## config.mk

```make
export PLATFORM = asap7
export DESIGN_NAME = rf_wb_buffer
export DESIGN_NICKNAME = d
export VERILOG_FILES = /design/src/rtl/rf_wb_buffer.sv
export SDC_FILE = /design/constraint.sdc
export NUM_CORES = 1
export LEC_CHECK = 0
export BUFFER_PORTS_ARGS = -buffer_cell BUFx2_ASAP7_75t_R
export CAP_MARGIN = 0
export CELL_PAD_IN_SITES_DETAIL_PLACEMENT = 1
export CELL_PAD_IN_SITES_GLOBAL_PLACEMENT = 2
export CORE_UTILIZATION = 39
export CORNER = TC
export CTS_CLUSTER_DIAMETER = 20
export DETAILED_ROUTE_END_ITERATION = 12
export PLACE_DENSITY_LB_ADDON = 0.1
export RECOVER_POWER = 25
export SYNTH_ARGS = -nofsm -noshare
export SYNTH_HDL_FRONTEND = slang
export SYNTH_SLANG_ARGS = --single-unit
export TNS_END_PERCENT = 1
```

## constraint.sdc

```tcl
# times in ps, capacitances in fF
create_clock -name clk -period 510 [get_ports clk]
set_input_delay 51 -clock clk [delete_from_list [all_inputs] [get_ports clk]]
set_output_delay 51 -clock clk [all_outputs]
set_load 1 [all_outputs]
```

## src/rtl/rf_wb_buffer.sv

```systemverilog
`default_nettype none
// ============================================================================
// Module   : rf_wb_buffer
// Purpose  : In-order writeback FIFO in front of the single register-file
//            write port. It accepts results over valid/ready and drains one
//            per cycle when the port is free. A two-port bypass returns the
//            youngest pending value for a register.
// Revision : 1.0 - initial release
// ============================================================================
module rf_wb_buffer #(
  parameter int A_WIDTH = 5,
  parameter int D_WIDTH = 32,
  parameter int DEPTH   = 4
) (
  input  logic                     clk,
  input  logic                     rst_n,
  input  logic                     in_valid,
  output logic                     in_ready,
  input  logic [A_WIDTH-1:0]       in_ad,
  input  logic [D_WIDTH-1:0]       in_wd,
  input  logic                     port_busy,
  output logic                     we3,
  output logic [A_WIDTH-1:0]       ad3,
  output logic [D_WIDTH-1:0]       wd3,
  input  logic [A_WIDTH-1:0]       q1_ad,
  input  logic [A_WIDTH-1:0]       q2_ad,
  output logic                     q1_hit,
  output logic                     q2_hit,
  output logic [D_WIDTH-1:0]       q1_wd,
  output logic [D_WIDTH-1:0]       q2_wd,
  output logic [$clog2(DEPTH):0]   count,
  output logic                     empty
);

  localparam int PW = $clog2(DEPTH);
  localparam int CW = PW + 1;

  logic [A_WIDTH-1:0] mem_ad_q [DEPTH];
  logic [D_WIDTH-1:0] mem_wd_q [DEPTH];
  logic [PW-1:0]      wptr_q, wptr_d;
  logic [PW-1:0]      rptr_q, rptr_d;
  logic [CW-1:0]      count_q, count_d;

  logic               push_acc;
  logic               push;
  logic               pop;

  // Status and drain outputs come only from registered state and port_busy.
  assign empty    = (count_q == '0);
  assign in_ready = (count_q < CW'(DEPTH));
  assign count    = count_q;
  assign pop      = !empty && !port_busy;
  assign we3      = pop;
  assign ad3      = empty ? '0 : mem_ad_q[rptr_q];
  assign wd3      = empty ? '0 : mem_wd_q[rptr_q];

  // Writes to x0 are accepted by the handshake but never stored.
  assign push_acc = in_valid && in_ready;
  assign push     = push_acc && (in_ad != '0);

  // Next-state pointers and occupancy.
  always_comb begin
    wptr_d  = push ? wptr_q + PW'(1) : wptr_q;
    rptr_d  = pop  ? rptr_q + PW'(1) : rptr_q;
    count_d = count_q;
    if (push && !pop) begin
      count_d = count_q + CW'(1);
    end else if (!push && pop) begin
      count_d = count_q - CW'(1);
    end
  end

  // Pointer and counter state; pending entries are abandoned on reset.
  always_ff @(posedge clk or negedge rst_n) begin
    if (!rst_n) begin
      wptr_q  <= '0;
      rptr_q  <= '0;
      count_q <= '0;
    end else begin
      wptr_q  <= wptr_d;
      rptr_q  <= rptr_d;
      count_q <= count_d;
    end
  end

  // Entry storage; validity is tracked by the pointers so data is never reset.
  always_ff @(posedge clk) begin
    if (push) begin
      mem_ad_q[wptr_q] <= in_ad;
      mem_wd_q[wptr_q] <= in_wd;
    end
  end

  // Scan occupied entries oldest to youngest so the youngest match wins.
  function automatic logic [D_WIDTH:0] lookup(input logic [A_WIDTH-1:0] qa);
    logic [D_WIDTH:0] res;
    logic [PW-1:0]    idx;
    res = '0;
    for (int k = 0; k < DEPTH; k++) begin
      idx = rptr_q + PW'(k);
      if ((CW'(k) < count_q) && (qa != '0) && (mem_ad_q[idx] == qa)) begin
        res = {1'b1, mem_wd_q[idx]};
      end
    end
    return res;
  endfunction

  // Two independent bypass lookups.
  always_comb begin
    {q1_hit, q1_wd} = lookup(q1_ad);
    {q2_hit, q2_wd} = lookup(q2_ad);
  end

endmodule
`default_nettype wire
```

## asap7_excerpts/config.mk

```make
# From asap7/config.mk (excerpt)
# The design's config.mk overrides what is set with ?=.
export DONT_USE_CELLS          = *x1p*_ASAP7* *xp*_ASAP7*
export DONT_USE_CELLS          += SDF* ICG*
export PLACE_DENSITY ?= 0.60
export MIN_ROUTING_LAYER       ?= M2
export MIN_CLK_ROUTING_LAYER   ?= M4
export MAX_ROUTING_LAYER       ?= M7
```

## asap7_excerpts/tech.lef

```lef
# From asap7/lef/asap7_tech_1x_201209.lef (excerpt)
LAYER M1
  TYPE ROUTING ;
  DIRECTION VERTICAL ;
  PITCH 0.036 ;
  WIDTH 0.018 ;
END M1
LAYER M2
  TYPE ROUTING ;
  DIRECTION HORIZONTAL ;
  WIDTH 0.018 ;
  PITCH 0.045 0.036 ;
END M2
LAYER M3
  TYPE ROUTING ;
  DIRECTION VERTICAL ;
  PITCH 0.036 ;
  WIDTH 0.018 ;
END M3
LAYER M4
  TYPE ROUTING ;
  DIRECTION HORIZONTAL ;
  PITCH 0.048 ;
  WIDTH 0.024 ;
END M4
LAYER M5
  TYPE ROUTING ;
  DIRECTION VERTICAL ;
  PITCH 0.048 ;
  WIDTH 0.024 ;
END M5
LAYER M6
  TYPE ROUTING ;
  DIRECTION HORIZONTAL ;
  PITCH 0.064 ;
  WIDTH 0.032 ;
END M6
LAYER M7
  TYPE ROUTING ;
  DIRECTION VERTICAL ;
  PITCH 0.064 ;
  WIDTH 0.032 ;
  TYPE ROUTING ;
  DIRECTION VERTICAL ;
END M7
# From asap7/lef/asap7sc7p5t_28_R_1x_220121a.lef (excerpt)
SITE asap7sc7p5t
  CLASS CORE ;
  SIZE 0.054 BY 0.270 ;
END asap7sc7p5t
```

## asap7_excerpts/setRC.tcl

```tcl
# From asap7/setRC.tcl (excerpt)
# Resistance in kohm and capacitance in fF, per um of wire. Final timing uses extracted values instead.
set_layer_rc -layer M2 -resistance 4.62311E-02 -capacitance 1.84542E-01
set_layer_rc -layer M3 -resistance 3.63251E-02 -capacitance 1.53955E-01
set_layer_rc -layer M4 -resistance 2.03083E-02 -capacitance 1.89434E-01
set_layer_rc -layer M5 -resistance 1.93005E-02 -capacitance 1.71593E-01
set_layer_rc -layer M6 -resistance 1.18619E-02 -capacitance 1.76146E-01
set_layer_rc -layer M7 -resistance 1.25311E-02 -capacitance 1.47030E-01
set_wire_rc -signal -resistance 3.23151E-02 -capacitance 1.73323E-01
set_wire_rc -clock -resistance 5.13971E-02 -capacitance 1.44549E-01
```

## asap7_excerpts/cells.lib

```liberty
/* Excerpt of the cell library that the flow read, with its values unchanged. It holds, for a
   selection of cell families, the type with the most total area after synthesis. Some cells of the
   worst setup path after layout are included. Delay tables are given for some arcs of that path.
   Where several tables fit an arc's edges, the slowest sets its delay; tables that set no delay on
   this path are left out. Further tables are examples, with their first few index points only.
   Units and nominal conditions, the same in each file, are given once. Other cells, attributes and
   tables are omitted. */
/* asap7/lib/NLDM/asap7sc7p5t_AO_RVT_TT_nldm_211120.lib.gz */
library (asap7sc7p5t_AO_RVT_TT_nldm_211120) {
  delay_model : table_lookup;
  capacitive_load_unit (1,ff);
  leakage_power_unit : "1pW";
  time_unit : "1ps";
  voltage_unit : "1V";
  nom_temperature : 25;
  nom_voltage : 0.7;
  operating_conditions (PVT_0P7V_25C) {
    process : 1;
    temperature : 25;
    voltage : 0.7;
  }
  cell (AO21x1_ASAP7_75t_R) {
    area : 0.08748;
    leakage_power () {
      value : 121.333;
    }
    pin (Y) {
      direction : output;
      function : "(A1 * A2) + (B)";
    }
    pin (A1) {
      direction : input;
      capacitance : 0.556025;
    }
    pin (A2) {
      direction : input;
      capacitance : 0.57002;
    }
    pin (B) {
      direction : input;
      capacitance : 0.570737;
    }
  }
}
/* asap7/lib/NLDM/asap7sc7p5t_INVBUF_RVT_TT_nldm_220122.lib.gz */
library (asap7sc7p5t_INVBUF_RVT_TT_nldm_211120) {
  lu_table_template (delay_template_7x7_x1) {
    variable_1 : input_net_transition;
    variable_2 : total_output_net_capacitance;
  }
  cell (BUFx8_ASAP7_75t_R) {
    area : 0.17496;
    pin (Y) {
      direction : output;
      function : "A";
      timing () {
        related_pin : "A";
        timing_sense : positive_unate;
        timing_type : combinational;
        cell_fall (delay_template_7x7_x1) {
          index_1 ("5, 10, 20, 40, 80, 160, 320");
          index_2 ("5.76, 11.52, 23.04, 46.08, 92.16, 184.32, 368.64");
          values ( \
            "24.9376, 28.5455, 34.4678, 44.8064, 64.2304, 102.448, 178.612", \
            "26.6728, 30.2768, 36.2014, 46.5446, 65.9721, 104.211, 180.386", \
            "30.4546, 34.0612, 39.9925, 50.3351, 69.782, 107.995, 184.155", \
            "37.6491, 41.2412, 47.1584, 57.5047, 76.8742, 115.033, 191.159", \
            "49.4012, 53.2078, 59.3373, 69.7788, 89.1714, 127.308, 203.43", \
            "65.5342, 69.7544, 76.3044, 87.1112, 106.613, 144.863, 220.786", \
            "87.2801, 92.0631, 99.3509, 110.843, 130.707, 168.762, 244.681" \
          );
        }
      }
    }
    pin (A) {
      direction : input;
      capacitance : 0.852045;
    }
  }
}
/* asap7/lib/NLDM/asap7sc7p5t_OA_RVT_TT_nldm_211120.lib.gz */
library (asap7sc7p5t_OA_RVT_TT_nldm_211120) {
  lu_table_template (delay_template_7x7_x1) {
    variable_1 : input_net_transition;
    variable_2 : total_output_net_capacitance;
  }
  cell (OA211x2_ASAP7_75t_R) {
    area : 0.11664;
    pin (Y) {
      direction : output;
      function : "(A1 * B * C) + (A2 * B * C)";
      timing () {
        related_pin : "C";
        timing_sense : positive_unate;
        timing_type : combinational;
        when : "(A1 * A2 * B)";
        cell_fall (delay_template_7x7_x1) {
          index_1 ("5, 10, 20, 40, 80, 160, 320");
          index_2 ("1.44, 2.88, 5.76, 11.52, 23.04, 46.08, 92.16");
          values ( \
            "37.0058, 41.0607, 47.5157, 58.1901, 77.7215, 115.512, 190.652", \
            "38.6479, 42.7264, 49.1665, 59.8445, 79.4002, 117.215, 192.336", \
            "42.104, 46.1781, 52.5883, 63.3702, 82.926, 120.724, 195.861", \
            "49.774, 53.8421, 60.2916, 71.0875, 90.6308, 128.458, 203.58", \
            "64.0913, 68.2256, 74.6866, 85.4773, 104.973, 142.811, 217.838", \
            "86.499, 91.0953, 98.195, 109.334, 129.061, 166.855, 241.953", \
            "118.42, 123.889, 131.769, 143.737, 163.894, 201.632, 276.585" \
          );
        }
      }
    }
    pin (A1) {
      direction : input;
      capacitance : 0.488092;
    }
    pin (A2) {
      direction : input;
      capacitance : 0.516908;
    }
    pin (B) {
      direction : input;
      capacitance : 0.393812;
    }
    pin (C) {
      direction : input;
      capacitance : 0.404454;
    }
  }
}
/* asap7/lib/NLDM/asap7sc7p5t_SEQ_RVT_TT_nldm_220123.lib */
library (asap7sc7p5t_SEQ_RVT_TT_nldm_220123) {
  power_lut_template (passive_power_template_7x1) {
    variable_1 : input_transition_time;
  }
  cell (DFFHQNx1_ASAP7_75t_R) {
    area : 0.2916;
    leakage_power () {
      value : 229.737;
    }
    pin (QN) {
      direction : output;
      function : "IQN";
    }
    pin (CLK) {
      direction : input;
      capacitance : 0.474736;
      internal_power () {
        when : "(!D * !QN)";
        fall_power (passive_power_template_7x1) {
          index_1 ("5, 10, 20");
          values ( \
            "0.573837, 0.570405, 0.564506" \
          );
        }
      }
    }
    pin (D) {
      direction : input;
      capacitance : 0.558822;
    }
    ff (IQN,IQNN) {
      clocked_on : "CLK";
      next_state : "!D";
    }
  }
}
/* asap7/lib/NLDM/asap7sc7p5t_SIMPLE_RVT_TT_nldm_211120.lib.gz */
library (asap7sc7p5t_SIMPLE_RVT_TT_nldm_211120) {
  lu_table_template (delay_template_7x7_x1) {
    variable_1 : input_net_transition;
    variable_2 : total_output_net_capacitance;
  }
  cell (NOR2x1_ASAP7_75t_R) {
    area : 0.08748;
    leakage_power () {
      value : 82.0628;
    }
    pin (Y) {
      direction : output;
      function : "(!A * !B)";
    }
    pin (A) {
      direction : input;
      capacitance : 1.00136;
    }
    pin (B) {
      direction : input;
      capacitance : 1.01718;
    }
  }
  cell (OR4x1_ASAP7_75t_R) {
    area : 0.10206;
    pin (Y) {
      direction : output;
      function : "(A) + (B) + (C) + (D)";
      timing () {
        related_pin : "D";
        timing_sense : positive_unate;
        timing_type : combinational;
        cell_fall (delay_template_7x7_x1) {
          index_1 ("5, 10, 20, 40, 80, 160, 320");
          index_2 ("0.72, 1.44, 2.88, 5.76, 11.52, 23.04, 46.08");
          values ( \
            "36.674, 40.7448, 47.3437, 58.3922, 78.1093, 115.792, 190.54", \
            "37.6846, 41.7428, 48.3407, 59.393, 79.099, 116.809, 191.546", \
            "39.549, 43.6281, 50.2253, 61.2706, 80.98, 118.685, 193.412", \
            "42.9612, 47.0284, 53.5922, 64.6341, 84.3385, 122.039, 196.768", \
            "47.8582, 52.0525, 58.8766, 70.0989, 89.9795, 127.712, 202.461", \
            "54.7942, 59.236, 66.3184, 77.8726, 98.0583, 136.125, 210.858", \
            "65.7483, 70.5089, 78.165, 90.1969, 110.737, 148.931, 224.166" \
          );
        }
      }
    }
    pin (A) {
      direction : input;
      capacitance : 0.596175;
    }
    pin (B) {
      direction : input;
      capacitance : 0.551855;
    }
    pin (C) {
      direction : input;
      capacitance : 0.547777;
    }
    pin (D) {
      direction : input;
      capacitance : 0.567232;
    }
  }
}
```

* After elaboration in Yosys (flattened, before gate mapping)
Memories as Yosys holds them, arrays and structs flattened.
Cells that the tools add are included.
** Storage, ports and cells
- Register bits :: 7
- Bits in latches :: 0
- Memory bits (writable) :: 148
- Memory bits (read-only) :: 0
- Output and inout bits :: 109
- Word-level logic and storage cells :: 68
- Memories kept :: 2
** Cells by class
- Add/sub/neg operators :: 6
- Multipliers :: 0
- Divide/modulo/power cells :: 0
- Magnitude comparators :: 5
- Equality and inequality tests :: 8
- Shift-type cells :: 0
- Muxes and demuxes :: 14
- Bitwise gates (word level) :: 0
- Reductions and logical operators :: 30
** Memory list
- mem_wd_q :: depth 4, width 32, rd ports 4, clocked after Yosys merged registers in 0, wr ports 1, line 39 : logic [D_WIDTH-1:0] mem_wd_q [DEPTH];
- mem_ad_q :: depth 4, width 5, rd ports 4, clocked after Yosys merged registers in 0, wr ports 1, line 38 : logic [A_WIDTH-1:0] mem_ad_q [DEPTH];
** Operators by type and width (count)
- $mux 33 :: 8
- $eq 5x5->1 :: 8
- $mux 32 :: 1
- $logic_and 1x1->1 :: 21
- $reduce_bool 5->1 :: 3
- $lt 1x3->1 const A :: 2
- $lt 2x3->1 const A :: 2
- $mux 3 :: 2
- $mux 5 :: 1
- $add 2x1->2 const B :: 2
- $add 2x2->2 const B :: 2
- $logic_not 1->1 :: 4
- $add 3x1->3 const B :: 1
- $logic_not 3->1 :: 1
- $lt 3x3->1 const B :: 1
- $sub 3x1->3 const B :: 1
- $mux 1 :: 2
- $reduce_bool 2->1 :: 1

* Logic depth before layout (Yosys ltp)
- Word-level depth :: 7
- Depth in mapped cells :: 11
- Gate-level depth less buffers :: 7

* Worst setup path before layout
No wires, ideal clock.
- Path kind :: register to output
- Start :: reg rptr_q[0]
- End :: out q2_wd[14]
- Arrival :: 362.9 ps
- Data required time :: 459.0 ps
- Slack :: 96.1 ps
- Stages on the path, launching flop included :: 10
- Cell sequence :: DFFASRHQNx1 BUFx6f BUFx2 OA211x2 OR3x1 AO22x2 BUFx4f OR4x1 OA211x2 AO21x2
** On the way
- Word-level cells in the longest chain between the ends :: 7
- Elaborated cells between the ends (all ways) :: 17
** Ends and longest elaborated chain
- from (decl) :: line 41 : logic [PW-1:0] rptr_q, rptr_d;
- from (signal assigned) :: line 81 : rptr_q <= rptr_d;
- $add 2x1->2 / $mem_v2 4x5 (equally long branches)
- $mem_v2 4x5 / $eq 5x5->1 (equally long branches)
- $eq 5x5->1 / $logic_and 1x1->1 (equally long branches) :: line 101 : if ((CW'(k) < count_q) && (qa != '0) && (mem_ad_q[idx] == qa)) begin
- $logic_and 1x1->1 / $mux 33 (equally long branches) :: line 101
- $mux 33 (2 in series) :: line 101
- $mux 33 * :: line 101
- to (decl) :: line 30 : output logic [D_WIDTH-1:0] q2_wd,
Mark *: on every way between the ends. The rest lies on a longest branch, timed or not.

* Worst setup path after layout
- Start :: reg rptr_q[1]
- End :: out q2_wd[10]
Same word-level chain as after synthesis.

* Use of the excerpt's cells after synthesis
** Instances and area
- DFFHQNx1 :: count 148, area of all instances 43.157 sq um
- AO21x1 :: count 273, area of all instances 23.882 sq um
- NOR2x1 :: count 189, area of all instances 16.534 sq um
- OA211x2 :: count 135, area of all instances 15.746 sq um
- OR4x1 :: count 71, area of all instances 7.246 sq um
- types not in the excerpt (43) :: count 1100, area of all instances 118.390 sq um
- total :: count 1916, area of all instances 224.955 sq um

* Worst setup path after layout, arc by arc
With extracted wires. A load is pins plus wire; the timer also models wire resistance, so a delay can differ from the table's value at that load.
** Launch
- Path kind :: register to output
- Clock arrival at the launching flip-flop :: 80.1 ps
** Arcs
- DFFASRHQNx1 :: pins CLK to QN, edges rise to fall, wire delay to the input 0.0 ps, input slew 13.0 ps, fanout 3, output load 4.13 fF, cell delay 75.6 ps, output arrival 155.7 ps
- BUFx6f :: pins A to Y, edges fall to fall, wire delay to the input 0.4 ps, input slew 48.1 ps, fanout 6, output load 4.83 fF, cell delay 30.3 ps, output arrival 186.5 ps
- BUFx8 :: pins A to Y, edges fall to fall, wire delay to the input 1.1 ps, input slew 12.5 ps, fanout 82, output load 63.56 fF, cell delay 33.5 ps, output arrival 221.0 ps
- OA211x2 :: pins C to Y, edges fall to fall, wire delay to the input 51.9 ps, input slew 170.7 ps, fanout 1, output load 0.73 fF, cell delay 86.3 ps, output arrival 359.3 ps
- AO21x2 :: pins B to Y, edges fall to fall, wire delay to the input 0.1 ps, input slew 18.1 ps, fanout 3, output load 4.18 fF, cell delay 34.3 ps, output arrival 393.7 ps
- OR4x1 :: pins D to Y, edges fall to fall, wire delay to the input 1.1 ps, input slew 26.2 ps, fanout 2, output load 1.54 fF, cell delay 45.1 ps, output arrival 439.8 ps
- OA211x2 :: pins C to Y, edges fall to fall, wire delay to the input 0.1 ps, input slew 21.0 ps, fanout 1, output load 0.65 fF, cell delay 40.3 ps, output arrival 480.2 ps
- AO21x1 :: pins A2 to Y, edges fall to fall, wire delay to the input 0.1 ps, input slew 12.7 ps, fanout 1, output load 1.53 fF, cell delay 24.4 ps, output arrival 504.6 ps
- BUFx2 :: pins A to Y, edges fall to fall, wire delay to the input 0.2 ps, input slew 15.5 ps, fanout 1, output load 1.49 fF, cell delay 22.2 ps, output arrival 527.1 ps
** End of the path
- Arrival :: 527.3 ps
- Data required time :: 459.0 ps
- Slack :: -68.3 ps

==> impl_metrics.tcl <==
set metrics [dict create \
    die_area_um2 676.8 \
    drive_gt1_share_pct 40.55 \
    grt_overflow 0 \
    synth_top_area_share_pct 19.18 \
    gp_congestion 0.6325 \
    die_x_um 26.02 \
    cp.arrival_ps 527 \
    slew_violations 149 \
    finalCriticalPeriod_ps 578.3 \
    async_reset_ff_share_pct 4.516 \
    dp_slack_ps 1.502 \
    wl_m4_um 985 \
    antenna-diode-count 0 \
    grt_pass1_wl_mm 11.10 \
    grt_start_max_net_pins 83 \
    ff2ff_path_depth 6 \
    numPlacedInstances 2143 \
    syn_to_final_growth_pct 12.66 \
    cts.sinks 155 \
    ys.flop_type "DFFHQNx1" \
    yosys_warnings 1 \
    finalNetCount 2124 \
    path_clk_slew_ps 13 \
    cts_buffer_depth 2 \
    row_count 88 \
    m2_length_mm 3.545 \
    fillers 3719 \
    ys_ff_latch 155 \
    drtPass1Iterations 4 \
    cap_violations 0 \
    crit_type "reg -> out" \
    worstPathMaxFanout 82 \
    grt_pass1_vias 17370 \
    synth_area_um2 225.0 \
    io_pins 160 \
    setup_violations 65 \
    fin_crit_sh_pct 113.4 \
    synth_top_area_cell "DFFHQNx1" \
    end_kind "output pin" \
    drt-total-wl_mm 7.835 \
    hold_class "in -> reg" \
    outcome "finished, violations left" \
    setup_slack_ps -68.29 \
    fmax_mhz 1729 \
    grt.total_usage_pct 13.44 \
    hpwlAfterDp_mm 5.671 \
    placedInstanceArea_um2 236.1 \
    cp.required_ps 459 \
    instances_no_fill 2260 \
    synth_comb_area_leader "compound AO/OA/AOI/OAI gates" \
    fp.dieH_um 26.02 \
    whs_endpoint "mem_wd_q[3][29]" \
    whs_path_depth 2 \
    rsz0062_at_grt "yes" \
    coreArea_um2 569.7 \
    ys_seq_area_share_pct 20.36 \
    cp-start-kind "flip-flop" \
    m3_length_mm 3.145 \
    antenna_left 0 \
    cts_htree_levels 4 \
    ys_types 48 \
    clock_latency_ps 80 \
    synth.avg_cell_area_um2 0.1174 \
    maxSlewHeadroom_pct -23.92 \
    cts_tree "built" \
    failed_checks "max-slew violations, negative setup slack" \
    cts_buffers 17 \
    vias_per_cell 8.924 \
    port_buffers 159 \
    synth-simple-area-share_pct 25.98 \
    min-delay-start "in_wd[29]" \
    syn_inst 1916 \
    worst_slew_pin_slew_ps 396.5 \
    skew_ps 7.873 \
    final_cell_area_um2 253.4 \
    first_iter_violations 510 \
    cts_root_buf "BUFx8" \
    synth_fa_ha_area_share_pct 0 \
    drc 0 \
    num_vias 20170 \
    synth.area.top_cells "DFFHQNx1 (19%), AO21x1 (11%), NOR2x1 (7.3%)" \
    synth_compound_area_share_pct 43.37 \
    r2r-end "mem_wd_q[0][22]" \
    initial_core_util_pct 39.49 \
    ff2ff_setup_slack_ps 59 \
    reg2reg_from "count[2]" \
    hold_viol 0 \
    synth-xor-area-share_pct 1.141 \
    wl_per_cell_um 3.467 \
]
[cell usage after synthesis (all sizes together) (58+ instances only)]
| cell type | number |
|---|---|
| AO21 | 280 |
| BUF | 201 |
| NOR2 | 189 |
| DFFHQN | 148 |
| OA211 | 135 |
| AND2 | 125 |
| AOI21 | 113 |
| NAND2 | 110 |
| INV | 97 |
| OA21 | 78 |
| OR4 | 72 |
| OAI21 | 62 |
| AO31 | 58 |
[worst max path at each step]
stage	from	to	cells after the start
after global placement	rptr_q[1]	q2_wd[10]	9
after global routing	rptr_q[1]	q2_wd[10]	9
final	rptr_q[1]	q2_wd[10]	8
after CTS	rptr_q[1]	q1_wd[21]	9
after detailed placement	rptr_q[1]	q2_wd[10]	9
after floorplan	rptr_q[0]	q2_wd[14]	9
[cell usage in the layout (no fill, tap or decap), drive strengths merged, types with 33 or more instances in the layout]
cell type / netlist / final
NOR2: 189 / 189
OAI21: 62 / 62
OA211: 135 / 135
DFFHQN: 148 / 148
OR3: 33 / 33
OR5: 36 / 36
AOI21: 113 / 113
NAND2: 110 / 110
AO21: 280 / 280
AND4: 33 / 33
OA21: 78 / 78
BUF: 201 / 350
OR4: 72 / 76
AO31: 58 / 58
AND2: 125 / 125
INV: 97 / 103
[cells by family after synthesis]
group	Yosys count
buffers and inverters	298
AO/OA/AOI/OAI	819
flip-flops	155
AND/OR/NAND/NOR	627
XOR/XNOR	16
other	1
[state kept, by name (all words and copies together) (netlist names)]
name,count
mem_wd_q,128
rptr_q,2
mem_ad_q,20
wptr_q,2
count,3
[cell type report]
type	instances	area, um^2	area share [%]
clock buffer	24	6.167	2.434
clock inverter	6	0.4666	0.1841
inverter	97	4.505	1.778
multi-input combinational	1469	159.9	63.11
sequential	155	45.81	18.08
tap	176	5.132	2.025
tie	7	0.3062	0.1208
timing repair buffer	326	31.11	12.28
[critical path: stages (launching register included)]
cell,delay (ps)
DFFASRHQNx1,76
BUFx6f,30
BUFx8,33
OA211x2,86
AO21x2,34
OR4x1,45
OA211x2,40
AO21x1,24
BUFx2,22
[timing repair]
action                                 CTS  global route
pin swaps                               61            29
hold buffers                            34             1
gates cloned                            19             3
setup endpoints to repair               66            66
setup buffers                           24             6
endpoints found under the hold margin  124             3
resized for setup                       94            13
[through the flow]
step | setup TNS, ps | hold slack [ps] | utilization [%]
after floorplan | 0 | 29.84 | -
after global placement | 0 | 51.35 | 41.45
after detailed placement | 0 | 51.80 | 41.45
after CTS | -1698 | 0.1954 | 44.26
after global routing | -3119 | 0.2533 | 44.49
final | -2797 | 3.787 | 44.49
[routing by layer]
| metal | part of all wire [%] | up-vias | track usage [%] |
|---|---|---|---|
| M7 | 0 | - | 0 |
| M6 | 0 | 0 | 0 |
| M5 | 2.0 | 0 | 2.215 |
| M4 | 13 | 168 | 6.204 |
| M3 | 40 | 1321 | 21.99 |
| M2 | 45 | 11380 | 35.92 |
| M1 | - | 7301 | - |
Power is left out: the tool's default activity adds up to more than one toggle a clock period on the data nets, which glitch-free logic cannot reach.
